[config.mk]
export PLATFORM = asap7
export DESIGN_NAME = ex_muldiv_unit
export DESIGN_NICKNAME = d
export VERILOG_FILES = /design/src/rtl/ex_muldiv_unit.sv
export SDC_FILE = /design/constraint.sdc
export NUM_CORES = 1
export LEC_CHECK = 0
export ABC_AREA = 1
export ABC_CLOCK_PERIOD_IN_PS = 805
export BUFFER_PORTS_ARGS = -buffer_cell BUFx4_ASAP7_75t_R
export CAP_MARGIN = 20
export CORE_UTILIZATION = 40
export CORNER = TC
export DETAILED_ROUTE_END_ITERATION = 7
export HOLD_SLACK_MARGIN = 3.0
export RECOVER_POWER = 100
export SYNTH_ARGS = -nofsm -noshare
export SYNTH_HDL_FRONTEND = slang
export SYNTH_SLANG_ARGS = --single-unit
[constraint.sdc]
# times in ps, capacitances in fF
create_clock -name clk -period 805 [get_ports clk]
set_input_delay 161 -clock clk [delete_from_list [all_inputs] [get_ports clk]]
set_output_delay 161 -clock clk [all_outputs]
set_load 3 [all_outputs]
[src/rtl/ex_muldiv_unit.sv]
// Iterative radix-2 multiply/divide unit for the EX stage; owns HI/LO and
// requests a front-end stall while a HI/LO consumer waits on a busy operation.
module ex_muldiv_unit #(
  parameter int unsigned WIDTH = 32,
  parameter int unsigned CNT_W = 6
) (
  input  logic             clk,
  input  logic             reset,
  input  logic             md_start,
  input  logic [2:0]       md_op,
  input  logic [WIDTH-1:0] md_rs,
  input  logic [WIDTH-1:0] md_rt,
  input  logic             hilo_use,
  input  logic             cancel,
  output logic             busy,
  output logic             stall_req,
  output logic [WIDTH-1:0] hi,
  output logic [WIDTH-1:0] lo,
  output logic             md_done
);

  localparam logic [2:0] OP_MULT  = 3'b001;
  localparam logic [2:0] OP_MULTU = 3'b010;
  localparam logic [2:0] OP_DIV   = 3'b011;
  localparam logic [2:0] OP_DIVU  = 3'b100;
  localparam logic [2:0] OP_MTHI  = 3'b101;
  localparam logic [2:0] OP_MTLO  = 3'b110;

  typedef enum logic [1:0] {S_IDLE, S_CALC, S_FIX} state_e;

  state_e             state_q, state_d;
  logic [CNT_W-1:0]   cnt_q, cnt_d;
  logic [2*WIDTH-1:0] acc_q, acc_d;
  logic [WIDTH-1:0]   op_q, op_d;
  logic [WIDTH-1:0]   hi_q, hi_d, lo_q, lo_d;
  logic               is_div_q, is_div_d;
  logic               neg_q, neg_d, neg_rem_q, neg_rem_d, dz_q, dz_d;
  logic               done_q, done_d, busy_q, busy_d;

  logic               is_mul, is_div_op, is_signed, accept;
  logic [WIDTH-1:0]   rs_abs, rt_abs, quo, rem;
  logic [WIDTH:0]     mul_sum, rem_sh, rem_diff;
  logic [2*WIDTH-1:0] prod_fix;

  // Operand decode, magnitudes and the per-iteration datapath
  always_comb begin
    is_mul    = (md_op == OP_MULT) || (md_op == OP_MULTU);
    is_div_op = (md_op == OP_DIV)  || (md_op == OP_DIVU);
    is_signed = (md_op == OP_MULT) || (md_op == OP_DIV);
    accept    = (state_q == S_IDLE) && md_start && !cancel && (is_mul || is_div_op);
    rs_abs    = (is_signed && md_rs[WIDTH-1]) ? -md_rs : md_rs;
    rt_abs    = (is_signed && md_rt[WIDTH-1]) ? -md_rt : md_rt;
    mul_sum   = {1'b0, acc_q[2*WIDTH-1:WIDTH]} + (acc_q[0] ? {1'b0, op_q} : {(WIDTH+1){1'b0}});
    rem_sh    = acc_q[2*WIDTH-1:WIDTH-1];
    rem_diff  = rem_sh - {1'b0, op_q};
    prod_fix  = neg_q ? -acc_q : acc_q;
    quo       = acc_q[WIDTH-1:0];
    rem       = acc_q[2*WIDTH-1:WIDTH];
  end

  // Next-state and HI/LO update
  always_comb begin
    state_d   = state_q;
    cnt_d     = cnt_q;
    acc_d     = acc_q;
    op_d      = op_q;
    hi_d      = hi_q;
    lo_d      = lo_q;
    is_div_d  = is_div_q;
    neg_d     = neg_q;
    neg_rem_d = neg_rem_q;
    dz_d      = dz_q;
    done_d    = 1'b0;

    case (state_q)
      S_IDLE: begin
        if (accept) begin
          state_d   = S_CALC;
          cnt_d     = CNT_W'(WIDTH);
          op_d      = is_mul ? rs_abs : rt_abs;
          acc_d     = is_mul ? {{WIDTH{1'b0}}, rt_abs} : {{WIDTH{1'b0}}, rs_abs};
          is_div_d  = is_div_op;
          neg_d     = is_signed && (md_rs[WIDTH-1] ^ md_rt[WIDTH-1]);
          neg_rem_d = is_signed && md_rs[WIDTH-1];
          dz_d      = is_div_op && (md_rt == '0);
        end else if (md_start && !cancel) begin
          if (md_op == OP_MTHI) hi_d = md_rs;
          if (md_op == OP_MTLO) lo_d = md_rs;
        end
      end
      S_CALC: begin
        cnt_d = cnt_q - CNT_W'(1);
        if (is_div_q) begin
          if (!rem_diff[WIDTH]) acc_d = {rem_diff[WIDTH-1:0], acc_q[WIDTH-2:0], 1'b1};
          else                  acc_d = {rem_sh[WIDTH-1:0], acc_q[WIDTH-2:0], 1'b0};
        end else begin
          acc_d = {mul_sum, acc_q[WIDTH-1:1]};
        end
        if (cnt_q == CNT_W'(1)) state_d = S_FIX;
      end
      S_FIX: begin
        state_d = S_IDLE;
        done_d  = 1'b1;
        if (is_div_q) begin
          // Divide by zero keeps the all-ones quotient unsigned-looking
          lo_d = dz_q ? {WIDTH{1'b1}} : (neg_q ? -quo : quo);
          hi_d = neg_rem_q ? -rem : rem;
        end else begin
          hi_d = prod_fix[2*WIDTH-1:WIDTH];
          lo_d = prod_fix[WIDTH-1:0];
        end
      end
      default: state_d = S_IDLE;
    endcase

    // Exception abort wins over any HI/LO write in flight
    if (cancel && (state_q != S_IDLE)) begin
      state_d = S_IDLE;
      cnt_d   = '0;
      hi_d    = hi_q;
      lo_d    = lo_q;
      done_d  = 1'b0;
    end

    busy_d = (state_d != S_IDLE);
  end

  always_ff @(posedge clk or posedge reset) begin
    if (reset) begin
      state_q   <= S_IDLE;
      cnt_q     <= '0;
      acc_q     <= '0;
      op_q      <= '0;
      hi_q      <= '0;
      lo_q      <= '0;
      is_div_q  <= 1'b0;
      neg_q     <= 1'b0;
      neg_rem_q <= 1'b0;
      dz_q      <= 1'b0;
      done_q    <= 1'b0;
      busy_q    <= 1'b0;
    end else begin
      state_q   <= state_d;
      cnt_q     <= cnt_d;
      acc_q     <= acc_d;
      op_q      <= op_d;
      hi_q      <= hi_d;
      lo_q      <= lo_d;
      is_div_q  <= is_div_d;
      neg_q     <= neg_d;
      neg_rem_q <= neg_rem_d;
      dz_q      <= dz_d;
      done_q    <= done_d;
      busy_q    <= busy_d;
    end
  end

  assign busy      = busy_q;
  assign stall_req = busy_q & hilo_use;
  assign hi        = hi_q;
  assign lo        = lo_q;
  assign md_done   = done_q;

endmodule

**Word-level counts from Yosys, hierarchy flattened**

Index checks and enable logic that the tools add are counted.

- Bits in registers: 174
- Bits of input ports: 72
- Output and inout bits: 67
- Logic and storage cells: 96

- Add/subtract/negate cells: 8
- Equal/unequal tests: 15
- Multiplexer cells: 32
- Bitwise gates (word level): 3
- Reductions and logical operators: 26

Operators with widths:

| cell | number |
|---|---|
| $mux W32 | 16 |
| $mux W64 | 4 |
| $neg A32 Y32 | 4 |
| $pmux W32 S2 | 2 |
| $pmux W64 S2 | 1 |
| $neg A64 Y64 | 1 |
| $add A32 B32 Y33 | 1 |
| $sub A33 B32 Y33 | 1 |
| $logic_not A32 Y1 | 1 |
| $mux W6 | 2 |
| $pmux W6 S2 | 1 |
| $reduce_and A5 Y1 | 2 |
| $eq A3 B3 Y1 const B | 3 |
| $logic_and A1 B1 Y1 | 9 |
| $reduce_bool A2 Y1 | 4 |
| $eq A3 B2 Y1 const B | 2 |
| $eq A6 B1 Y1 const B | 1 |
| $mux W2 | 3 |
| $ne A2 B1 Y1 const B | 3 |
| $reduce_and A2 Y1 | 3 |
| $sub A6 B1 Y6 const B | 1 |
| $logic_or A1 B1 Y1 | 4 |
| $ne A2 B2 Y1 const B | 2 |
| $pmux W2 S2 | 1 |
| other kinds (11) | 12 |

**Logic depth before layout (Yosys ltp)**

Gate-level depths: netlist (run 1).

- Depth after elaboration: 8
- Mapped depth: 16
- Gate-level depth less buffers: 15

**Worst setup path after synthesis (run 1)**

OpenSTA, ideal clock, no wires.

- Path type: in2reg
- Start point: input port md_op[2]
- End point: register hi_q[16], in the netlist hi[16]
- Setup time: 24.1 ps
- Arrival: 434.0 ps
- Required time: 780.9 ps
- Setup slack: 347.0 ps
- Cell stages on the path: 13
- Buffers on the path: 3
- Cells stage by stage: INVx2 OA21x2 INVx1 AO21x1 BUFx3 NAND2x2 NAND2x2 OA211x2 AND2x2 BUFx6f BUFx6f OA21x2 AOI21x1

- Word-level cells in the longest chain between the ends: 6
- Elaborated cells on any way between the ends: 12
- Those cells by class: eq/ne (7); reduce/logical (5)

RTL lines:

| what | RTL line | RTL |
|---|---|---|
| from (decl) | 10 | `input logic [2:0] md_op,` |
| $eq A3 B1 Y1, or another cell as far along | 47 | `is_mul = (md_op == OP_MULT) \|\| (md_op == OP_MULTU);` |
| $logic_or A1 B1 Y1 (on tied branches) | 47, 48 |  |
| $logic_or A1 B1 Y1 | 50 | `accept = (state_q == S_IDLE) && md_start && !cancel && (is_mul \|\| is_div_op);` |
| $logic_and A1 B1 Y1 | 50 |  |
| $ne A2 B2 Y1 (no line) | - |  |
| $reduce_and A5 Y1 (no line) * | - |  |
| to (signal assigned) | 147 | `hi_q <= hi_d;` |
| to (decl) | 35 | `logic [WIDTH-1:0] hi_q, hi_d, lo_q, lo_d;` |

Mark *: on every way between the ends. The rest lies on a longest branch, timed or not.
A chain may end at the register's enable or synchronous reset.

**Worst setup path after layout (run 1)**

- Start point: input port md_op[2]
- End point: register op_q[26]

- Word-level cells in the longest chain between the ends: 5
- Elaborated cells on any way between the ends: 15
- Those cells by class: eq/ne (4); mux (3); reduce/logical (8)

RTL lines:

| what | RTL line | RTL |
|---|---|---|
| $eq A3 B1 Y1, or another cell as far along | 47, 49 |  |
| $logic_or A1 B1 Y1 (on tied branches) | 49, 47, 48 |  |
| $logic_and A1 B1 Y1, or another cell as far along | 52 | `rt_abs = (is_signed && md_rt[WIDTH-1]) ? -md_rt : md_rt;` |
| $mux W32, or another cell as far along | 52 |  |
| $mux W32 / $reduce_and A2 Y1 (equally long branches) | - |  |
| to (signal assigned) | 146 | `op_q <= op_d;` |
| to (decl) | 34 | `logic [WIDTH-1:0] op_q, op_d;` |

Several ways; a longest one is shown, not always the timed one.

==> results of run 1 <==
path summary, 6_finish.rpt:
path | start | end | cells past startpoint
worst max-delay path | md_op[2] | op_q[26]$_DFFE_PP0P_ | 12
worst min-delay path | lo[15]$_DFFE_PP0P_ | lo[15]$_DFFE_PP0P_ | 1
worst max register to register | acc_q[31]$_DFFE_PP0P_ | acc_q[48]$_DFFE_PP0P_ | 15
worst min register to register | lo[15]$_DFFE_PP0P_ | lo[15]$_DFFE_PP0P_ | 1
max in group asynchronous | reset | acc_q[33]$_DFFE_PP0P_ | 3
min in group asynchronous | reset | hi[21]$_DFFE_PP0P_ | 2
critical path: stages:
cell and delay (ps):
BUFx4 22, INVx1 28, OA21x2 30, INVx1 13, AO21x1 94, NAND2x2 43
NAND2x2 12, BUFx2 73, INVx2 110, BUFx2 67, OAI21x1 21, OAI21x1 16
Yosys cell counts (13+ instances only):
cell,instances
XNOR2x2,26
AOI211x1,13
NOR2x1,360
OA21x2,140
XOR2x2,146
BUFx6f,20
OR2x2,14
INVx2,25
AND3x1,89
DFFASRHQNx1,174
OAI21x1,256
BUFx2,94
AO21x1,260
BUFx3,31
AND4x1,15
AND2x2,118
AOI21x1,270
OR3x1,40
NAND2x1,356
NAND3x1,35
AOI22x1,48
INVx1,381
metal layers:
metal  vias up  routed length [um]  global-route usage
M1        9930                   -                   -
M2       15500                3950               0.298
M3        1598                5030               0.257
M4         125                 952              0.0301
M5           0                 123              0.0164
M6           0                   0                   0
M7           -                   0                   0
placed cells by master (no fill, tap or decap), drive strengths merged, types with 10 or more instances in the layout:
cell type,Yosys,routed
AOI22,48,48
BUF,157,180
OA21,140,140
NOR2,371,371
NAND2,367,367
INV,409,418
OAI22,12,12
DFFASRHQN,174,174
AOI211,13,13
AOI21,270,270
XNOR2,29,29
AO21,260,260
TIEHI,1,174
AND2,118,118
AND4,15,15
OR3,40,40
XOR2,146,146
AND3,90,90
NOR3,10,10
OR2,14,14
NAND3,35,35
OAI21,256,256
power groups by stage:
stage | Combinational, mW | Sequential (mW) | Clock (mW)
after floorplan | 2.37 | 0.534 | 0
after global placement | 2.53 | 0.681 | 0
after detailed placement | 2.54 | 0.681 | 0
after CTS | 2.55 | 0.676 | 0.288
after global routing | 2.67 | 0.688 | 0.296
final | 2.56 | 0.680 | 0.286
registers in the layout (all words and copies together), names as in the netlist, 2 cells and up:
name,flops
acc_q,64
hi,32
lo,32
op_q,32
cnt_q,6
state_q,2
logic make-up after synthesis:
| kind of cell | share of synthesized area |
|---|---|
| xor+xnor | 0.0837 |
| buf+inv | 0.0972 |
| compound gates | 0.329 |
| flops | 0.196 |
| other cells | 0.000130 |
| fa+ha+maj | 0.00122 |
| simple gates | 0.292 |
per-stage QoR:
stage                     setup slack, ps  instance area [sq um]  cells  hold WS [ps]
final                                 134                    361   3464          58.1
after global placement                172                    353   3432          58.6
after global routing                  123                    361   3464          59.7
after detailed placement              168                    353   3432          57.9
after CTS                             236                    361   3464          58.4
after floorplan                       169                    343   3163          56.1
layout make-up:
type / instances / area share
flip-flops and latches: 174 / 0.183
tie cells: 174 / 0.0211
inverters: 409 / 0.0511
clock inverters: 12 / 0.00526
repair buffers: 160 / 0.0450
clock buffers: 20 / 0.0157
multi-input cells: 2249 / 0.657
well taps: 266 / 0.0215
==> impl_metrics.yaml, run 1 <==
sta:
  fin_crit_ps: 671
  grt_setup_unrepaired: "false"
  tightest_slew_ps: 506
  fin_setup_tns_ps: 0
  slew_headroom: -0.582
  setup_viol: 0
  timing.final.hold_violations: 0
  finalClockSkew_ps: 8.92
  slew_violations: 159
  max_freq_mhz: 1490
  finalCritPeriodShare: 0.833
global_route:
  grt_max_degree: 86
  grt_pass1_vias: 23300
  grt_pass1_wl_mm: 14.5
  grtUsageTotal: 0.124
  grt_overflow: 0
cells_and_area:
  multi_input_area_sq_um: 237
  utilization: 0.436
  seqCellArea_sq_um: 66.0
  nFillCells: 4591
  synthToLayoutAreaGrowth_pct: 7.41
  n_antenna_cell: 0
  drive_gt1_frac: 0.217
  nets: 3259
worst_setup_path:
  criticalPathCategory: "in -> reg"
  cp_max_fo: 52
  rrSetupSlack_ps: 221
  endpoint_kind: "flop"
  arrival_ps: 725
  cp.required_ps: 860
  crit_path_start_kind: "input pin"
clocking:
  holdBufCountCts: 0
  cts-root-buf: "BUFx8"
  cts_made_buffers: 17
  clkTransAtPathRegs_ps: 15
  clock_path_buffers: 2
  clock_latency_ps: 86
  cts.sinks: 174
  postCtsSetupRepairBufs: 0
  cts_max_level: 4
  post_cts_resized: 0
  tritoncts: "built"
yosys:
  synth-seq-cells: 174
  synthCells: 2990
  synth_top_cell_by_area: "DFFASRHQNx1"
  ys_seq_area_frac: 0.196
  synth_area_leaders: "DFFASRHQNx1 20%, NOR2x1 9.4%, AOI21x1 9.4%"
  synth_top_area_frac: 0.196
  syn_area_sq_um: 336
  ys.flop_type: "DFFASRHQNx1"
  synthArstFlopShare: 1.00
  syn_avg_cell_area_sq_um: 0.112
  synthDistinctLibCells: 43
  ys_warn_count: 1
power:
  p_int_mw: 1.62
  clkPwrFrac: 0.081
  power.switching_mw: 1.91
  combPwrFrac: 0.726
  ir_worst_vdd_mv: 2.91
  p_leak_nw: 263
  pwr-share-seq: 0.193
  power.density_nw_per_um2: 9790
  total_power_mw: 3.53
  netSwitchingFraction: 0.542
floorplan:
  core_area_sq_um: 827
  start_util: 0.406
  rows: 106
  fp.dieH_um: 31.0
  die_w_um: 31.0
  die_area_sq_um: 959
  ioPinCount: 139
status:
  violations: "max-slew violations"
  outcome: "finished, violations left"
min_path:
  min_path_type: "reg -> reg"
job:
  drv_cap: 0
placement:
  port_buffers: 138
  hpwl_mm: 8.17
  place_congestion: 0.627
drt:
  wl_per_cell_um: 2.90
  routed_via_density: 7.84
  first_pass_iters: 4
  vias: 27200
  drcViolationCount: 0
  antenna_left: 0
  drtIter0Drc: 490
  finalWirelength_mm: 10.1
Note: power is estimated with default switching activity, not from simulation.
==> inputs of run 2 (changes only) <==
ABC_AREA = 0   (was 1)
ABC_CLOCK_PERIOD_IN_PS = 680   (was 805)
clock period = 680 ps   (was 805 ps; I/O delays follow)
==> impl_metrics.yaml, run 2 <==
worst_setup_path:
  crit_path_start_kind: "flop"
  path_cells: "BUFx2 > INVx2 > BUFx3 > OA21x2 > AND2x2 > OR2x2 > AO21x1 > XNOR2x2 > AO21x1 > OA21x2"
  r2r_cells: 10
  criticalPathCategory: "reg -> reg"
  rrSetupSlack_ps: 74
  arrival_ps: 669
  cp_top_family: "buffers and inverters"
  cp_max_fo: 66
  endpoint_kind: "flop"
  r2r-start: "is_div_q$_DFFE_PP0P_"
  cp.required_ps: 743
  cpPeakStageDelay_ps: 126
  reg2reg_to: "hi[13]$_DFFE_PP0P_"
  critPathBufInv: 3
  slowest_stage: "BUFx2"
status:
  violations: "max-capacitance violations, max-slew violations"
  outcome: "finished, violations left"
drt:
  drcViolationCount: 0
  antenna_left: 0
  drt-m2-wl_mm: 3.12
  highest_layer: "M5"
  drtIter0Drc: 590
  wl_per_cell_um: 3.24
  vias: 23300
  m3WireLength_mm: 4.22
  m4_length_mm: 1.20
  finalWirelength_mm: 8.74
  routed_via_density: 8.61
  first_pass_iters: 4
cells_and_area:
  regMostFlops: "acc_q"
  nFillCells: 3576
  nets: 2517
  drive_gt1_frac: 0.410
  layout_commonest_cell: "AO21x1"
  largest_reg_flops: 64
  layout_common_cells: "305 x AO21x1, 195 x XNOR2x2, 194 x AND2x2"
  synthToLayoutAreaGrowth_pct: 10.1
  utilization: 0.444
  n_antenna_cell: 0
sta:
  finalClockSkew_ps: 9.87
  finalCritPeriodShare: 0.892
  setup_viol: 0
  holdWs_ps: 57.6
  slew_headroom: -0.806
  tightest_slew_ps: 578
  fin_crit_ps: 606
  slew_violations: 124
  fin_ws_ps: 73.6
  grt_setup_unrepaired: "false"
  fin_setup_tns_ps: 0
  max_freq_mhz: 1650
  timing.final.hold_violations: 0
floorplan:
  ioPinCount: 139
  die_w_um: 28.3
  rows: 97
  start_util: 0.403
  fp.dieH_um: 28.3
  die_area_sq_um: 802
  core_area_sq_um: 687
placement:
  port_buffers: 138
  hpwl_mm: 6.68
  place_ws_ps: 89.6
  place_congestion: 0.648
yosys:
  syn_avg_cell_area_sq_um: 0.123
  synthAdderAreaFrac: 0.0204
  synth_area_leaders: "DFFASRHQNx1 24%, XNOR2x2 11%, AO21x1 9.7%"
  synth-seq-cells: 174
  synth_top_area_frac: 0.238
  synth_simple_gate_area_frac: 0.219
  syn_area_sq_um: 277
  synth_common_cells: "306 x AO21x1, 195 x XNOR2x2, 194 x AND2x2"
  synth_xor_area_frac: 0.155
  synth_top_cell_by_area: "DFFASRHQNx1"
  synth_compound_area_frac: 0.294
  synthArstFlopShare: 1.00
  ys_warn_count: 1
  synthDistinctLibCells: 43
  synth_comb_area_leader: "compound AO/OA/AOI/OAI gates"
  ys_seq_area_frac: 0.238
  synthCells: 2249
  synth.most_common_cell: "AO21x1"
  ys.flop_type: "DFFASRHQNx1"
clocking:
  clock_path_buffers: 2
  cts.sinks: 174
  tritoncts: "built"
  cts_made_buffers: 17
  clkTransAtPathRegs_ps: 18
  cts_max_level: 4
  cts-root-buf: "BUFx8"
  clock_latency_ps: 89
  postCtsSetupRepairBufs: 0
  post_cts_resized: 0
  holdBufCountCts: 0
global_route:
  grt_max_degree: 67
  grtUsageTotal: 0.128
  grt_pass1_wl_mm: 12.4
  grt_overflow: 0
  grt_pass1_vias: 19700
min_path:
  holdPathEnd: "lo[24]$_DFFE_PP0P_"
  min_path_type: "reg -> reg"
  holdPathStages: 1
  holdCritStartpoint: "lo[24]$_DFFE_PP0P_"
power:
  p_leak_nw: 237
  power.density_nw_per_um2: 10600
  combPwrFrac: 0.668
  power.switching_mw: 1.41
  p_int_mw: 1.81
  pwr-share-seq: 0.214
  clkPwrFrac: 0.117
  ir_worst_vdd_mv: 3.06
  netSwitchingFraction: 0.437
  total_power_mw: 3.22
job:
  drv_cap: 1
==> run 2: cell count changes in the layout (fill, tap and decap cells not counted), sizes merged, moves of 46 or more <==
cell / previous run / this run
AND2: 118 / 194
AO21: 260 / 306
AO32: 3 / 53
AOI21: 270 / 40
INV: 418 / 177
NAND2: 367 / 102
NOR2: 371 / 108
OA211: 2 / 74
OAI21: 256 / 31
XNOR2: 29 / 203
XOR2: 146 / 64
==> run 2: worst max path at each step <==
stage	slack (ps)	end	from	cells after the start
6_report	74	hi[13]$_DFFE_PP0P_	is_div_q$_DFFE_PP0P_	10
5_1_grt	70	hi[13]$_DFFE_PP0P_	is_div_q$_DFFE_PP0P_	10
4_1_cts	120	acc_q[34]$_DFFE_PP0P_	acc_q[45]$_DFFE_PP0P_	10
3_5_place_dp	90	op_q[30]$_DFFE_PP0P_	md_rt[3]	11
3_3_place_gp	93	op_q[30]$_DFFE_PP0P_	md_rt[3]	11
2_1_floorplan	69	acc_q[0]$_DFFE_PP0P_	reset	1
==> run 2: logic make-up (layout without fill, tap and decap cells) <==
family,Yosys count,after routing
AOI/OAI and AO/OA,754,754
and+or+nand+nor,670,670
buffers and inverters,341,375
xor gates and xnor gates,267,267
DFF,174,174
adders and majority gates,42,42
other,1,174
==> run 2: power by group through the flow <==
| stage | clock network [mW] | registers (mW) | logic, mW |
|---|---|---|---|
| finish | 0.379 | 0.691 | 2.15 |
| global route | 0.392 | 0.700 | 2.23 |
| CTS | 0.383 | 0.687 | 2.14 |
| detailed placement | 0 | 0.694 | 2.14 |
| global placement | 0 | 0.692 | 2.12 |
| floorplan | 0 | 0.577 | 1.92 |
==> run 2: stage by stage <==
| stage | std cells | area, sq um |
|---|---|---|
| global placement | 2667 | 297 |
| floorplan | 2422 | 284 |
| finish | 2699 | 305 |
| global route | 2699 | 305 |
| CTS | 2699 | 305 |
| detailed placement | 2667 | 297 |
==> run 2: area by class of cell <==
| class | instances | area [sq um] | area share |
|---|---|---|---|
| Sequential cell | 174 | 66.0 | 0.216 |
| Multi-Input combinational cell | 1733 | 191 | 0.625 |
| Inverter | 166 | 7.33 | 0.0241 |
| Clock inverter | 15 | 3.46 | 0.0113 |
| Clock buffer | 17 | 5.31 | 0.0174 |
| Tap cell | 243 | 7.09 | 0.0232 |
| Timing Repair Buffer | 177 | 17.4 | 0.0571 |
| Tie cell | 174 | 7.61 | 0.0250 |
==> run 2: per-layer routing <==
metal	vias up	track usage
M2	13100	0.293
M3	1889	0.256
M6	0	0
M1	8073	-
M7	-	0
M4	191	0.0480
M5	0	0.0269
